## src/rtl/rng_floor_gen.sv

```systemverilog
// Galois LFSR random source with seed loading, clock enable and lock-up recovery,
// plus a request/valid port returning unbiased floor numbers by bounded rejection sampling.
`timescale 1ns/1ps
module rng_floor_gen #(
  parameter int unsigned       WIDTH     = 12,
  parameter logic [WIDTH-1:0]  TAPS      = 12'h829,
  parameter logic [WIDTH-1:0]  SEED      = 12'hACE,
  parameter int unsigned       RANGE     = 6,
  parameter int unsigned       MAX_TRIES = 16,
  localparam int unsigned      OUT_W     = $clog2(RANGE)
) (
  input  logic             clk,
  input  logic             rst,
  input  logic             en,
  input  logic             seed_ld,
  input  logic [WIDTH-1:0] seed_in,
  input  logic             req,
  output logic [WIDTH-1:0] randy,
  output logic [OUT_W-1:0] draw_val,
  output logic             draw_valid,
  output logic             busy,
  output logic             fallback
);

  localparam int unsigned TRY_W = (MAX_TRIES > 1) ? $clog2(MAX_TRIES) : 1;

  typedef enum logic [0:0] {
    IDLE = 1'b0,
    DRAW = 1'b1
  } state_e;

  state_e           state_q;
  logic [WIDTH-1:0] lfsr_q, lfsr_d;
  logic [TRY_W-1:0] tries_q;
  logic [OUT_W-1:0] draw_val_q;
  logic             draw_valid_q, busy_q, fallback_q;
  logic [OUT_W-1:0] cand_s, fb_val_s;
  logic             cand_ok_s, last_try_s;

  // Candidate is the low bits of the pre-step LFSR value; the fallback folds it back into range
  assign cand_s     = lfsr_q[OUT_W-1:0];
  assign cand_ok_s  = (32'(cand_s) < RANGE);
  assign fb_val_s   = OUT_W'(32'(cand_s) - RANGE);
  assign last_try_s = (tries_q == TRY_W'(MAX_TRIES - 1));

  // LFSR next state: seed load wins, an all-zero state is forced back to SEED, else step on en
  always_comb begin
    lfsr_d = lfsr_q;
    if (seed_ld) begin
      lfsr_d = (seed_in == {WIDTH{1'b0}}) ? SEED : seed_in;
    end else if (lfsr_q == {WIDTH{1'b0}}) begin
      lfsr_d = SEED;
    end else if (en) begin
      lfsr_d = lfsr_q[0] ? ((lfsr_q >> 1) ^ TAPS) : (lfsr_q >> 1);
    end else begin
      lfsr_d = lfsr_q;
    end
  end

  // LFSR register and draw FSM with registered outputs
  always_ff @(posedge clk or negedge rst) begin
    if (!rst) begin
      lfsr_q       <= SEED;
      state_q      <= IDLE;
      tries_q      <= {TRY_W{1'b0}};
      draw_val_q   <= {OUT_W{1'b0}};
      draw_valid_q <= 1'b0;
      busy_q       <= 1'b0;
      fallback_q   <= 1'b0;
    end else begin
      lfsr_q       <= lfsr_d;
      draw_valid_q <= 1'b0;
      case (state_q)
        IDLE: begin
          if (en && req) begin
            state_q <= DRAW;
            tries_q <= {TRY_W{1'b0}};
            busy_q  <= 1'b1;
          end
        end
        DRAW: begin
          if (en) begin
            if (cand_ok_s) begin
              draw_val_q   <= cand_s;
              fallback_q   <= 1'b0;
              draw_valid_q <= 1'b1;
              state_q      <= IDLE;
              busy_q       <= 1'b0;
            end else if (last_try_s) begin
              draw_val_q   <= fb_val_s;
              fallback_q   <= 1'b1;
              draw_valid_q <= 1'b1;
              state_q      <= IDLE;
              busy_q       <= 1'b0;
            end else begin
              tries_q <= tries_q + TRY_W'(1);
            end
          end
        end
        default: begin
          state_q <= IDLE;
          busy_q  <= 1'b0;
        end
      endcase
    end
  end

  assign randy      = lfsr_q;
  assign draw_val   = draw_val_q;
  assign draw_valid = draw_valid_q;
  assign busy       = busy_q;
  assign fallback   = fallback_q;

endmodule

```

## config.mk

```make
export PLATFORM = ihp-sg13g2
export DESIGN_NAME = rng_floor_gen
export DESIGN_NICKNAME = d
export VERILOG_FILES = /design/src/rtl/rng_floor_gen.sv
export SDC_FILE = /design/constraint.sdc
export NUM_CORES = 1
export LEC_CHECK = 0
export ABC_CLOCK_PERIOD_IN_PS = 1450
export BUFFER_PORTS_ARGS = -buffer_cell sg13g2_buf_2
export CAP_MARGIN = 20
export CORE_UTILIZATION = 45
export DETAILED_ROUTE_END_ITERATION = 6
export PLACE_DENSITY = 0.7
export SYNTH_ARGS = -nofsm -noshare
export SYNTH_HDL_FRONTEND = slang
export SYNTH_SLANG_ARGS = --single-unit
```

## constraint.sdc

```tcl
create_clock -name clk -period 1.45 [get_ports clk]
set_clock_uncertainty 0.1 [all_clocks]
set_input_delay 0.0725 -clock clk [delete_from_list [all_inputs] [get_ports clk]]
set_output_delay 0.0725 -clock clk [all_outputs]
set_load 0.01 [all_outputs]
```

# Word level (Yosys, flattened, before mapping)

Cells that the tools add are included.

Order comparisons: 1
Muxes and demuxes: 28
Add/sub/neg operators: 2
Reductions and logical operators: 8
Bitwise operators: 2
Equal/unequal tests: 6

Operators by type and width:

| operator            | count |
|---|---|
| $mux 12             | 5 |
| $logic_not 12->1    | 2 |
| $mux 4              | 4 |
| $mux 1              | 14 |
| $ne 2x2->1 const B  | 4 |
| $pmux 4 s2          | 1 |
| $mux 3              | 2 |
| $reduce_and 3->1    | 2 |
| $add 4x1->4 const B | 1 |
| $eq 4x4->1 const B  | 1 |
| $not 3->4           | 1 |
| $pmux 1 s2          | 2 |
| $reduce_and 4->1    | 1 |
| $lt 3x3->1 const B  | 1 |
| $ne 3x1->1 const B  | 1 |
| $reduce_bool 3->1   | 1 |
| $sub 3x3->3 const B | 1 |
| $reduce_bool 2->1   | 1 |
| $logic_and 1x1->1   | 1 |
| $not 1->1           | 1 |

Register bits after elaboration: 23
Output and inout port bits: 18

# Longest topological paths before layout

Gate-level depths: netlist (run 1).

Depth after elaboration: 5
Depth in mapped cells: 5
Gate-level depth less buffers: 4

# Worst setup path after synthesis (run 1)

Ideal clock, no wire load.

Path type: register -> register
Start: register lfsr_q[4], in the netlist randy[4]
End: register lfsr_q[4], in the netlist randy[4]
Path buffers: 1
Stages on the path, launching flop included: 6
Arrival: 0.801 ns
Clock period less this slack: 1.023 ns
Path slack: 0.427 ns
Data required time: 1.228 ns
Setup time: 0.122 ns
Cells stage by stage: dfrbpq_1 -> nor4_2 -> nand4_1 -> buf_4 -> nand2_2 -> mux2_1

Cells in the longest elaborated chain, start to end: 3
Elaborated cells on any way between the ends: 4

RTL lines:

| element                  | line | text |
|---|---|---|
| start: declaration       | 33   | `logic [WIDTH-1:0] lfsr_q, lfsr_d;` |
| start signal: assignment | 71   | `lfsr_q <= lfsr_d;` |
| $logic_not 12->1 (*)     | 51   | `end else if (lfsr_q == {WIDTH{1'b0}}) begin` |
| $mux 12                  | 51   |  |
| $mux 12                  | 49   | `if (seed_ld) begin` |

Mark *: on every way between the ends. The rest lies on a longest branch, timed or not.
A chain may end at the register's enable or synchronous reset.

# Final worst setup path (run 1)

Start: input port seed_in[0]
End: register lfsr_q[1], in the netlist randy[1]

Cells in the longest elaborated chain, start to end: 3

RTL lines:

| element            | line | text |
|---|---|---|
| start: declaration | 16   | `input logic [WIDTH-1:0] seed_in,` |
| $logic_not 12->1   | 50   | `lfsr_d = (seed_in == {WIDTH{1'b0}}) ? SEED : seed_in;` |
| $mux 12            | 50   |  |
| $mux 12            | 49   |  |

Every way passes these cells.

==> impl_results.md, run 1 <==
- Status: complete, no violations
- Post-CTS Setup Bufs: 0
- Setup TNS: 0 ns
- Critical register-to-register path endpoint: randy[1]
- Worst path required time: 1.42 ns
- Routed length per placed instance: 24.3 um
- Metal4 wire length: around 31 um
- Well tap count: 0
- First-pass GRT wire length: 7.15 mm
- Detailed Route WL: approximately 4.3 mm
- Total CTS buffers: 5
- CTS tree: done
- PwrDens: 644 nW/um^2
- Num rows: 18
- Fmax achieved: approximately 0.86 GHz
- Maxcap violations: 0
- Post-synthesis sequential area ratio: 50.0%
- Metal3 WL: 1.95 mm
- Data arrival, critical path: 1.12 ns
- Worst-case clock buffer depth: 2
- Type of the worst setup path: in -> reg
- Pins Over Slew Limit: 0
- Max_slew headroom: 87.0%
- P&R area growth vs syn: 17.0%
- Initial DRC Count: 63
- Share of cells above drive strength 1: 25.3%
- Min-delay src: seed_in[3]
- Tmin final: roughly 1.2 ns
- Yosys top cell by area: dfrbpq_1
- Util after Layout: between 50% and 60%
- Unrepaired setup endpoints after global routing: no
- RR Startpoint: randy[1]
- Starting Density: a little under half
- Clock power share: 15.2%
- R2R Setup Slk: 0.32 ns
- All-Layer GR Usage: 5.93%
- Max FO, Critical Path: 7
- Final hold slack: 0.00989 ns
- Gpl congestion: 0.509
- Die area: 11200 sq um
- Die Wd: 106 um
- Critical path launch point type: input port
- Clock-pin slew on the worst setup and hold paths: 0.04 ns
- Max VDD drop: around 3.3 mV
- Worst-skew pair later-pin latency: 0.19 ns
- HP Class: in -> reg
- Vias/cell: between 5 and 6
- Post-synthesis cell type count: 25
- Num ports: 35
- Synth Cell Area: roughly 2300 sq um
- Mapped Avg Cell Area: 16.7 sq um
- Clk root buf: buf_4
- Final hold vios: 0
- PortBufs: 34
- Net switching power: 376 uW
- Post-DRT Antenna Nets: 0
- Vias in the first global route: 1142
- Wl on Metal2: 2.34 mm
- Tcrit/Tclk final: 79.7%
- Static leakage: approximately 0.15 uW
- Vias post-DR: 1065
- Hpwl dp: roughly 3.5 mm
- Yosys top cell area share: 50.0%
- Hold Path Stages: 4
- Register bit total from synthesis: 23
- Fillers: 265
- Final net count: 196
- 1st-pass router iterations: 4
- Initial antenna violation count: 0
- Max-fanout violation count: 0
- Final Setup Violations: 0
- Die Y: 106 um
- Internal: 1320 uW
- Num Clock Sinks: 23
- Clock H-tree levels: 2
- Sequential share of power: 65.8%
- Crit. End Element: flop
- WHS Endpoint: randy[3]
- Mapped Cells: 135
- Comb power frac: 18.9%
- Residual DRC: 0
- Syn nets: 152
- Leading post-synthesis cells by cell area: dfrbpq_1 (50%), a21oi_1 (6.0%), mux2_1 (5.6%), o21ai_1 (5.2%), a22oi_1 (4.8%)
- N_diodes: 0
- Core Area: 4770 sq um
- Synth warnings: 1
- Largest net degree at the start of global routing: 9
- Worst-Margin Slew: 0.327 ns
- Overflow after GRT: 0
- Register-to-Register Path Depth: 5
- Sw Share: 22.1%
power groups by stage:
stage / clock network (uW) / registers, uW / logic, uW
global route: 292 / 1130 / 359
finish: 259 / 1120 / 321
detailed placement: 0 / 1130 / 320
CTS: 266 / 1120 / 325
floorplan: 0 / 1120 / 184
global placement: 0 / 1120 / 316
worst max path at each step:
stage	startpoint	to	slack (ns)	cells after the start
final	seed_in[0]	randy[1]	0.29	6
after global routing	seed_in[0]	randy[9]	0.14	6
after CTS	seed_in[0]	randy[9]	0.26	6
after detailed placement	randy[1]	randy[7]	0.34	5
after global placement	randy[1]	randy[11]	0.36	5
after floorplan	randy[4]	randy[4]	0.43	5
layer usage:
metal | share of wire, % | vias up | GRT usage [%]
Metal1 | - | 578 | -
Metal2 | 54 | 477 | 15.0
Metal3 | 45 | 10 | 9.40
Metal4 | 0.72 | 0 | 0
Metal5 | 0 | - | 0
metrics by stage:
stage,total power [uW],setup slack [ns],instance area [sq um],instances
5_1_grt,1790,0.143,2640,178
3_5_place_dp,1450,0.335,2530,170
3_3_place_gp,1440,0.362,2530,170
6_report,1700,0.294,2640,178
2_1_floorplan,1300,0.427,2250,135
4_1_cts,1710,0.264,2640,178
final cells by class:
cell class	instances	area (sq um)	area share (%)
inverter	13	70.8	2.68
sequential	23	1130	42.7
clock inverter	1	5.44	0.206
timing repair buffer	44	403	15.3
clock buffer	5	72.6	2.75
multi-input combinational	92	958	36.3
registers in the layout, summed over array words and instances (netlist names):
name and flops:
state_q 1, fallback 1, randy 12, busy 1
draw_val 3, draw_valid 1, tries_q 4
kinds of logic after synthesis:
logic type / count (synthesis) / share of synthesized area (%)
buffers and inverters: 20 / 7.49
AND/OR/NAND/NOR: 43 / 18.2
AO/OA/AOI/OAI: 39 / 16.7
multiplexers: 7 / 5.64
flip-flops: 23 / 50.0
XOR/XNOR: 3 / 1.93
worst max-delay path: stages:
cell and delay (ns):
dlygate4sd3_1 0.36, buf_2 0.08, nor4_1 0.14, nand3_1 0.29, a22oi_1 0.14, a21oi_1 0.05
timing repair:
action	CTS	global route
hold buffers	2	0
gates resized for setup	0	0
endpoints found under the hold margin	2	0
setup endpoints to repair	0	0
placed cells by master (no fill, tap or decap), types with 2 or more instances in the layout:
| master | count |
|---|---|
| xor2_1 | 2 |
| buf_4 | 5 |
| nor2b_1 | 9 |
| dfrbpq_1 | 23 |
| and2_1 | 4 |
| a21oi_1 | 15 |
| nand4_1 | 3 |
| buf_1 | 6 |
| nand3_1 | 5 |
| a22oi_1 | 10 |
| mux2_1 | 7 |
| o21ai_1 | 13 |
| nand2_1 | 8 |
| buf_2 | 36 |
| nor2_1 | 4 |
| inv_1 | 14 |
| dlygate4sd3_1 | 2 |
| nor4_1 | 4 |
synth_stat cells:
master	count
a21oi_1	15
a21oi_2	1
a22oi_1	10
and2_1	4
and3_1	1
and4_1	1
buf_1	3
buf_4	2
buf_8	2
dfrbpq_1	23
inv_1	13
mux2_1	7
nand2_1	8
nand2_2	1
nand3_1	5
nand3b_1	1
nand4_1	3
nor2_1	4
nor2_2	1
nor2b_1	9
nor4_1	4
nor4_2	1
o21ai_1	13
xnor2_1	1
xor2_1	2
(Power assumes the default switching activity.)
==> inputs of run 2 (changes only) <==
- ABC_CLOCK_PERIOD_IN_PS: 1450 -> 1000
- PLACE_DENSITY: 0.7 -> 0.73
- clock period: 1.45 -> 1 ns (I/O delays scaled with it)
==> run 2 against run 1 <==
Effect of this change: the flow now finishes with violations (setup timing); non-clock buffer count is 33 higher; flip-flop and latch count did not move; setup slack got worse by 0.33 ns; combinational power increased by 88%.
==> impl_results.md, run 2 (synthesis results as in run 1) <==
- Residual DRC: 0
- Clk root buf: buf_4
- Num Clock Sinks: 23
- Wl on Metal2: about 2.5 mm
- Type of the worst setup path: reg -> reg
- PwrDens: 866 nW/um^2
- Largest net degree at the start of global routing: 9
- Most used cells in the layout excluding fill and tap cells: buf_2 (39), buf_1 (31), dfrbpq_1 (18), a21oi_1 (15), inv_1 (14)
- Violated checks: setup timing
- Status: complete, but fails checks
- Crit-path cells: and4_1, nand4_1, buf_2, a22oi_1, a21oi_1
- Worst-Margin Slew: between 0.2 and 0.25 ns
- HP Class: in -> reg
- P&R area growth vs syn: 31.9%
- Post-DRT Antenna Nets: 0
- Multi-input gate area: roughly 960 sq um
- Tcrit/Tclk final: 104%
- Static leakage: 0.132 uW
- Final Non-Filler Cells: 213
- Max_slew headroom: 91.7%
- CTS tree: done
- Die Y: 106 um
- All-Layer GR Usage: under 10%
- Share of cells above drive strength 1: 25.4%
- Unrepaired setup endpoints after global routing: yes
- Max FFs per register: 12
- Total CTS buffers: 5
- Core Area: 4770 sq um
- Crit. End Element: flop
- Metal4 wire length: 170 um
- Gpl congestion: 0.528
- Tmin final: around 1.0 ns
- Fillers: 255
- Data arrival, critical path: 1.01 ns
- Final Setup Violations: 8
- Max-fanout violation count: 0
- Vias post-DR: 1198
- N_diodes: 0
- Final hold vios: 0
- Placed cell count: 193
- Num rows: 18
- Num ports: 35
- Overflow after GRT: 0
- First-pass GRT wire length: ~7.5 mm
- PortBufs: 34
- Clock-pin slew on the worst setup and hold paths: about 0.040 ns
- CP max stage cell: dfrbpq_2
- Slowest stage delay, CP: 0.19 ns
- Max FO, Critical Path: 7
- Clock H-tree levels: 2
- Worst path required time: approximately 0.97 ns
- Hold Path Stages: 3
- Well tap count: 0
- Detailed Route WL: 4.62 mm
- Register-to-Register Path Depth: 5
- Vias in the first global route: 1218
- Final hold slack: 0.0277 ns
- 1st-pass router iterations: 4
- Starting Density: 47.3%
- Vias/cell: 5.62
- Pins Over Slew Limit: 0
- Final non-filler cell area: slightly below 3000 sq um
- Final net count: 229
- Worst-case clock buffer depth: 2
- Die area: about 11000 sq um
- Setup TNS: -0.178 ns
- Hpwl dp: roughly 3.6 mm
- Metal3 WL: 1.93 mm
- Initial antenna violation count: 0
- Fin worst setup slack: -0.0412 ns
- Routed length per placed instance: about 22 um
- Die Wd: approximately 110 um
- Placed instance area: 2700 sq um
- Critical path launch point type: flop
- Max VDD drop: around 6.2 mV
- Worst-skew pair later-pin latency: 0.19 ns
- Sequential Area: 1140 sq um
- Most common cell after layout, fill and taps aside: buf_2
- Initial DRC Count: 110
- Maxcap violations: 0
- Fmax achieved: 0.960 GHz
-- run 2: changes by cell type in the layout (fill, tap and decap cells not counted) --
cell and change:
buf_1 +25, dfrbpq_2 +5, nor2_2 +1, buf_2 +3
dlygate4sd3_1 +7, dfrbpq_1 -5, nor2_1 -1
-- run 2: layer usage --
layer   GRT usage [%]  up-vias  part of all wire [%]
Metal5              0        -                     0
Metal4              0        0                   3.7
Metal3           9.27       36                    42
Metal2           16.8      516                    54
Metal1              -      646                     -
-- run 2: worst paths after layout --
path / start / end / slack, ns
min in group asynchronous: rst / randy[9] / 0.35
max reg2reg: randy[1] / randy[2] / -0.04
max in group asynchronous: rst / tries_q[1] / 0.17
min reg2reg: busy / busy / 0.20
max: randy[1] / randy[2] / -0.04
min: en / draw_valid / 0.03
-- run 2: stage by stage --
stage | total power [uW] | util (%) | setup slack, ns
4_1_cts | 2590 | 61.9 | -0.0140
6_report | 2570 | 62.3 | -0.0412
3_3_place_gp | 2140 | 56.6 | -0.0293
5_1_grt | 2710 | 62.3 | -0.129
2_1_floorplan | 1890 | - | 0.00404
3_5_place_dp | 2160 | 56.6 | -0.0474
-- run 2: final cells by class --
cell class              count  share of cell area [%]
clock buffers               7                    2.93
clock inverters             1                   0.183
inverters                  13                    2.38
multi-input cells          92                    32.4
flip-flops and latches     23                    38.2
repair buffers             77                    23.9
-- run 2: worst max-delay path, delay by kind of cell (launching register included) --
kind	cells	cell delay, ns
DFF	1	0.19
and+or+nand+nor	2	0.33
AOI/OAI and AO/OA	2	0.16
buffers and inverters	1	0.16
-- run 2: repair_timing --
item,CTS,global route
hold buffers,9,0
gates resized for setup,2,2
setup endpoints to repair,11,15
pin swaps,3,7
endpoints found under the hold margin,12,0
setup buffers,1,2
-- run 2: power breakdown --
group / internal (uW) / switching (uW)
Combinational: 293 / 309
Sequential: 1500 / 69.3
Clock: 209 / 190
==> inputs of run 3 (changes only) <==
- BUFFER_PORTS_ARGS: -buffer_cell sg13g2_buf_2 -> -buffer_cell sg13g2_buf_4
==> run 3 against run 2 <==
Effect of this change: the run still ends with setup timing unresolved; non-clock buffer count rose by 1; flip-flop and latch count stayed put; setup slack improved by 0.015 ns; utilization grew 3.8 points; hold slack got worse by 0.015 ns; maximum frequency up 1.5%; global-route usage barely moved; die area is the same; sequential power barely moved; design area grew 6.0%; sequential share of layout area shrank 2.2 points; critical path depth unchanged; critical endpoint unchanged; largest cell class unchanged.
==> impl_results.md, run 3 (synthesis results as in run 1) <==
- R2R Setup Slk: -0.03 ns
- Die area: roughly 11000 sq um
- Core Area: 4770 sq um
- Share of cells above drive strength 1: 24.8%
- Metal3 WL: 1.99 mm
- Hpwl dp: 3.84 mm
- Die Y: around 110 um
- Residual DRC: 0
- Setup TNS: -0.109 ns
- Initial DRC Count: 68
- Vias post-DR: 1210
- CP max stage cell: dfrbpq_1
- Most common cell after layout, fill and taps aside: buf_4
- Routed length per placed instance: about 22 um
- Fin worst setup slack: -0.0258 ns
- PortBufs: 34
- Crit. End Element: flop
- Clk root buf: buf_4
- Fmax achieved: 0.975 GHz
- Status: complete, but fails checks
- Max VDD drop: 4.55 mV
- Multi-input gate area: between 900 and 1000 sq um
- PwrDens: between 800 and 900 nW/um^2
- Max-fanout violation count: 0
- Pins Over Slew Limit: 0
- Initial antenna violation count: 0
- Most used cells in the layout excluding fill and tap cells: buf_4 (39), buf_1 (33), dfrbpq_1 (19), a21oi_1 (15), inv_1 (14)
- Metal4 wire length: 103 um
- Worst-Margin Slew: 0.220 ns
- Post-DRT Antenna Nets: 0
- Die Wd: between 100 and 150 um
- Vias/cell: 5.65
- Final hold vios: 0
- Critical path launch point type: flop
- Gpl congestion: 0.530
- Vias in the first global route: between 1000 and 1500
- N_diodes: 0
- 1st-pass router iterations: 4
- Data arrival, critical path: 0.99 ns
- Unrepaired setup endpoints after global routing: yes
- Total CTS buffers: 5
- Clock-pin slew on the worst setup and hold paths: ~0.040 ns
- All-Layer GR Usage: roughly 6.2%
- Hold Path Stages: 4
- HP Class: in -> reg
- Num rows: 18
- Type of the worst setup path: reg -> reg
- Max FO, Critical Path: 7
- Num Clock Sinks: 23
- Largest net degree at the start of global routing: 9
- Placed instance area: between 2000 and 3000 sq um
- Fillers: approximately 250
- Detailed Route WL: 4.70 mm
- Metal2 Use GR: 16.4%
- Overflow after GRT: 0
- Final Setup Violations: 6
- Max_slew headroom: 91.2%
- Metal4 GRT Util: 0%
- P&R area growth vs syn: 39.9%
- First-pass GRT wire length: 7.75 mm
- Wl on Metal2: 2.61 mm
- CTS tree: done
- Max FFs per register: 12
- Busiest grt layer: Metal2
- Maxcap violations: 0
- Crit-path cells: and4_1, nand4_1, buf_2, a22oi_1, a21oi_1
- Worst-case clock buffer depth: 2
- Final non-filler cell area: 3150 sq um
- Register-to-Register Path Depth: 5
- Starting Density: 47.3%
- Worst-skew pair later-pin latency: between 0.15 and 0.2 ns
- Static leakage: 0.123 uW
- Tmin final: 1.03 ns
- Tcrit/Tclk final: 103%
- Worst path required time: between 0.9 and 1 ns
- Num ports: 35
- Overall power: 2660 uW
- Final net count: 230
- Violated checks: setup timing
- Sequential Area: 1130 sq um
- Clock H-tree levels: 2
- Metal3 Track Usage GR: 9.44%
- Slowest stage delay, CP: 0.19 ns
- Well tap count: 0
run 3: power breakdown:
part	internal [uW]	total [uW]	switching, uW
clock	210	409	200
sequential	1500	1570	73.1
combinational	364	680	316
total	2070	2660	589
run 3: repair_timing:
| item | 4_1_cts | 5_1_grt |
|---|---|---|
| hold buffers | 8 | 0 |
| pin swaps | 2 | 4 |
| endpoints found under the hold margin | 8 | 0 |
| gates resized for setup | 1 | 2 |
| setup endpoints to repair | 7 | 16 |
| setup buffers | 1 | 3 |
| cloned | 0 | 0 |
run 3: layer usage:
layer   share of wire [%]  vias to the layer above
Metal5                  0                        -
Metal4                2.2                        0
Metal3                 42                       26
Metal2                 55                      531
Metal1                  -                      653
run 3: worst max-delay path: cells and delay by family (launching register included):
kind                   cells  cell delay (ns)
AND/OR/NAND/NOR            2             0.32
flip-flops                 1             0.19
buffers and inverters      1             0.16
AO/OA/AOI/OAI              2             0.14
run 3: stage by stage:
step / hold slack (ns) / setup WS (ns) / utilization (%) / instances
floorplan: 0.0470 / 0.00404 / - / 135
global placement: 0.127 / -0.0419 / 60.7 / 194
detailed placement: 0.125 / -0.0532 / 60.7 / 194
CTS: 0.00544 / -0.0307 / 65.5 / 211
global route: 0.0143 / -0.119 / 66.1 / 214
finish: 0.0131 / -0.0258 / 66.1 / 214
run 3: path summary, 6_finish.rpt:
check                            from         end
max                          randy[3]    randy[2]
min                        seed_in[2]    randy[2]
max reg2reg                  randy[3]    randy[2]
min reg2reg                      busy        busy
max in group asynchronous         rst  tries_q[2]
min in group asynchronous         rst    randy[9]
run 3: layout make-up:
cell class,instances,share of cell area [%]
Timing Repair Buffer,78,28.4
Clock inverter,1,0.173
Inverter,13,2.25
Multi-Input combinational cell,92,30.5
Sequential cell,23,36.0
Clock buffer,7,2.76
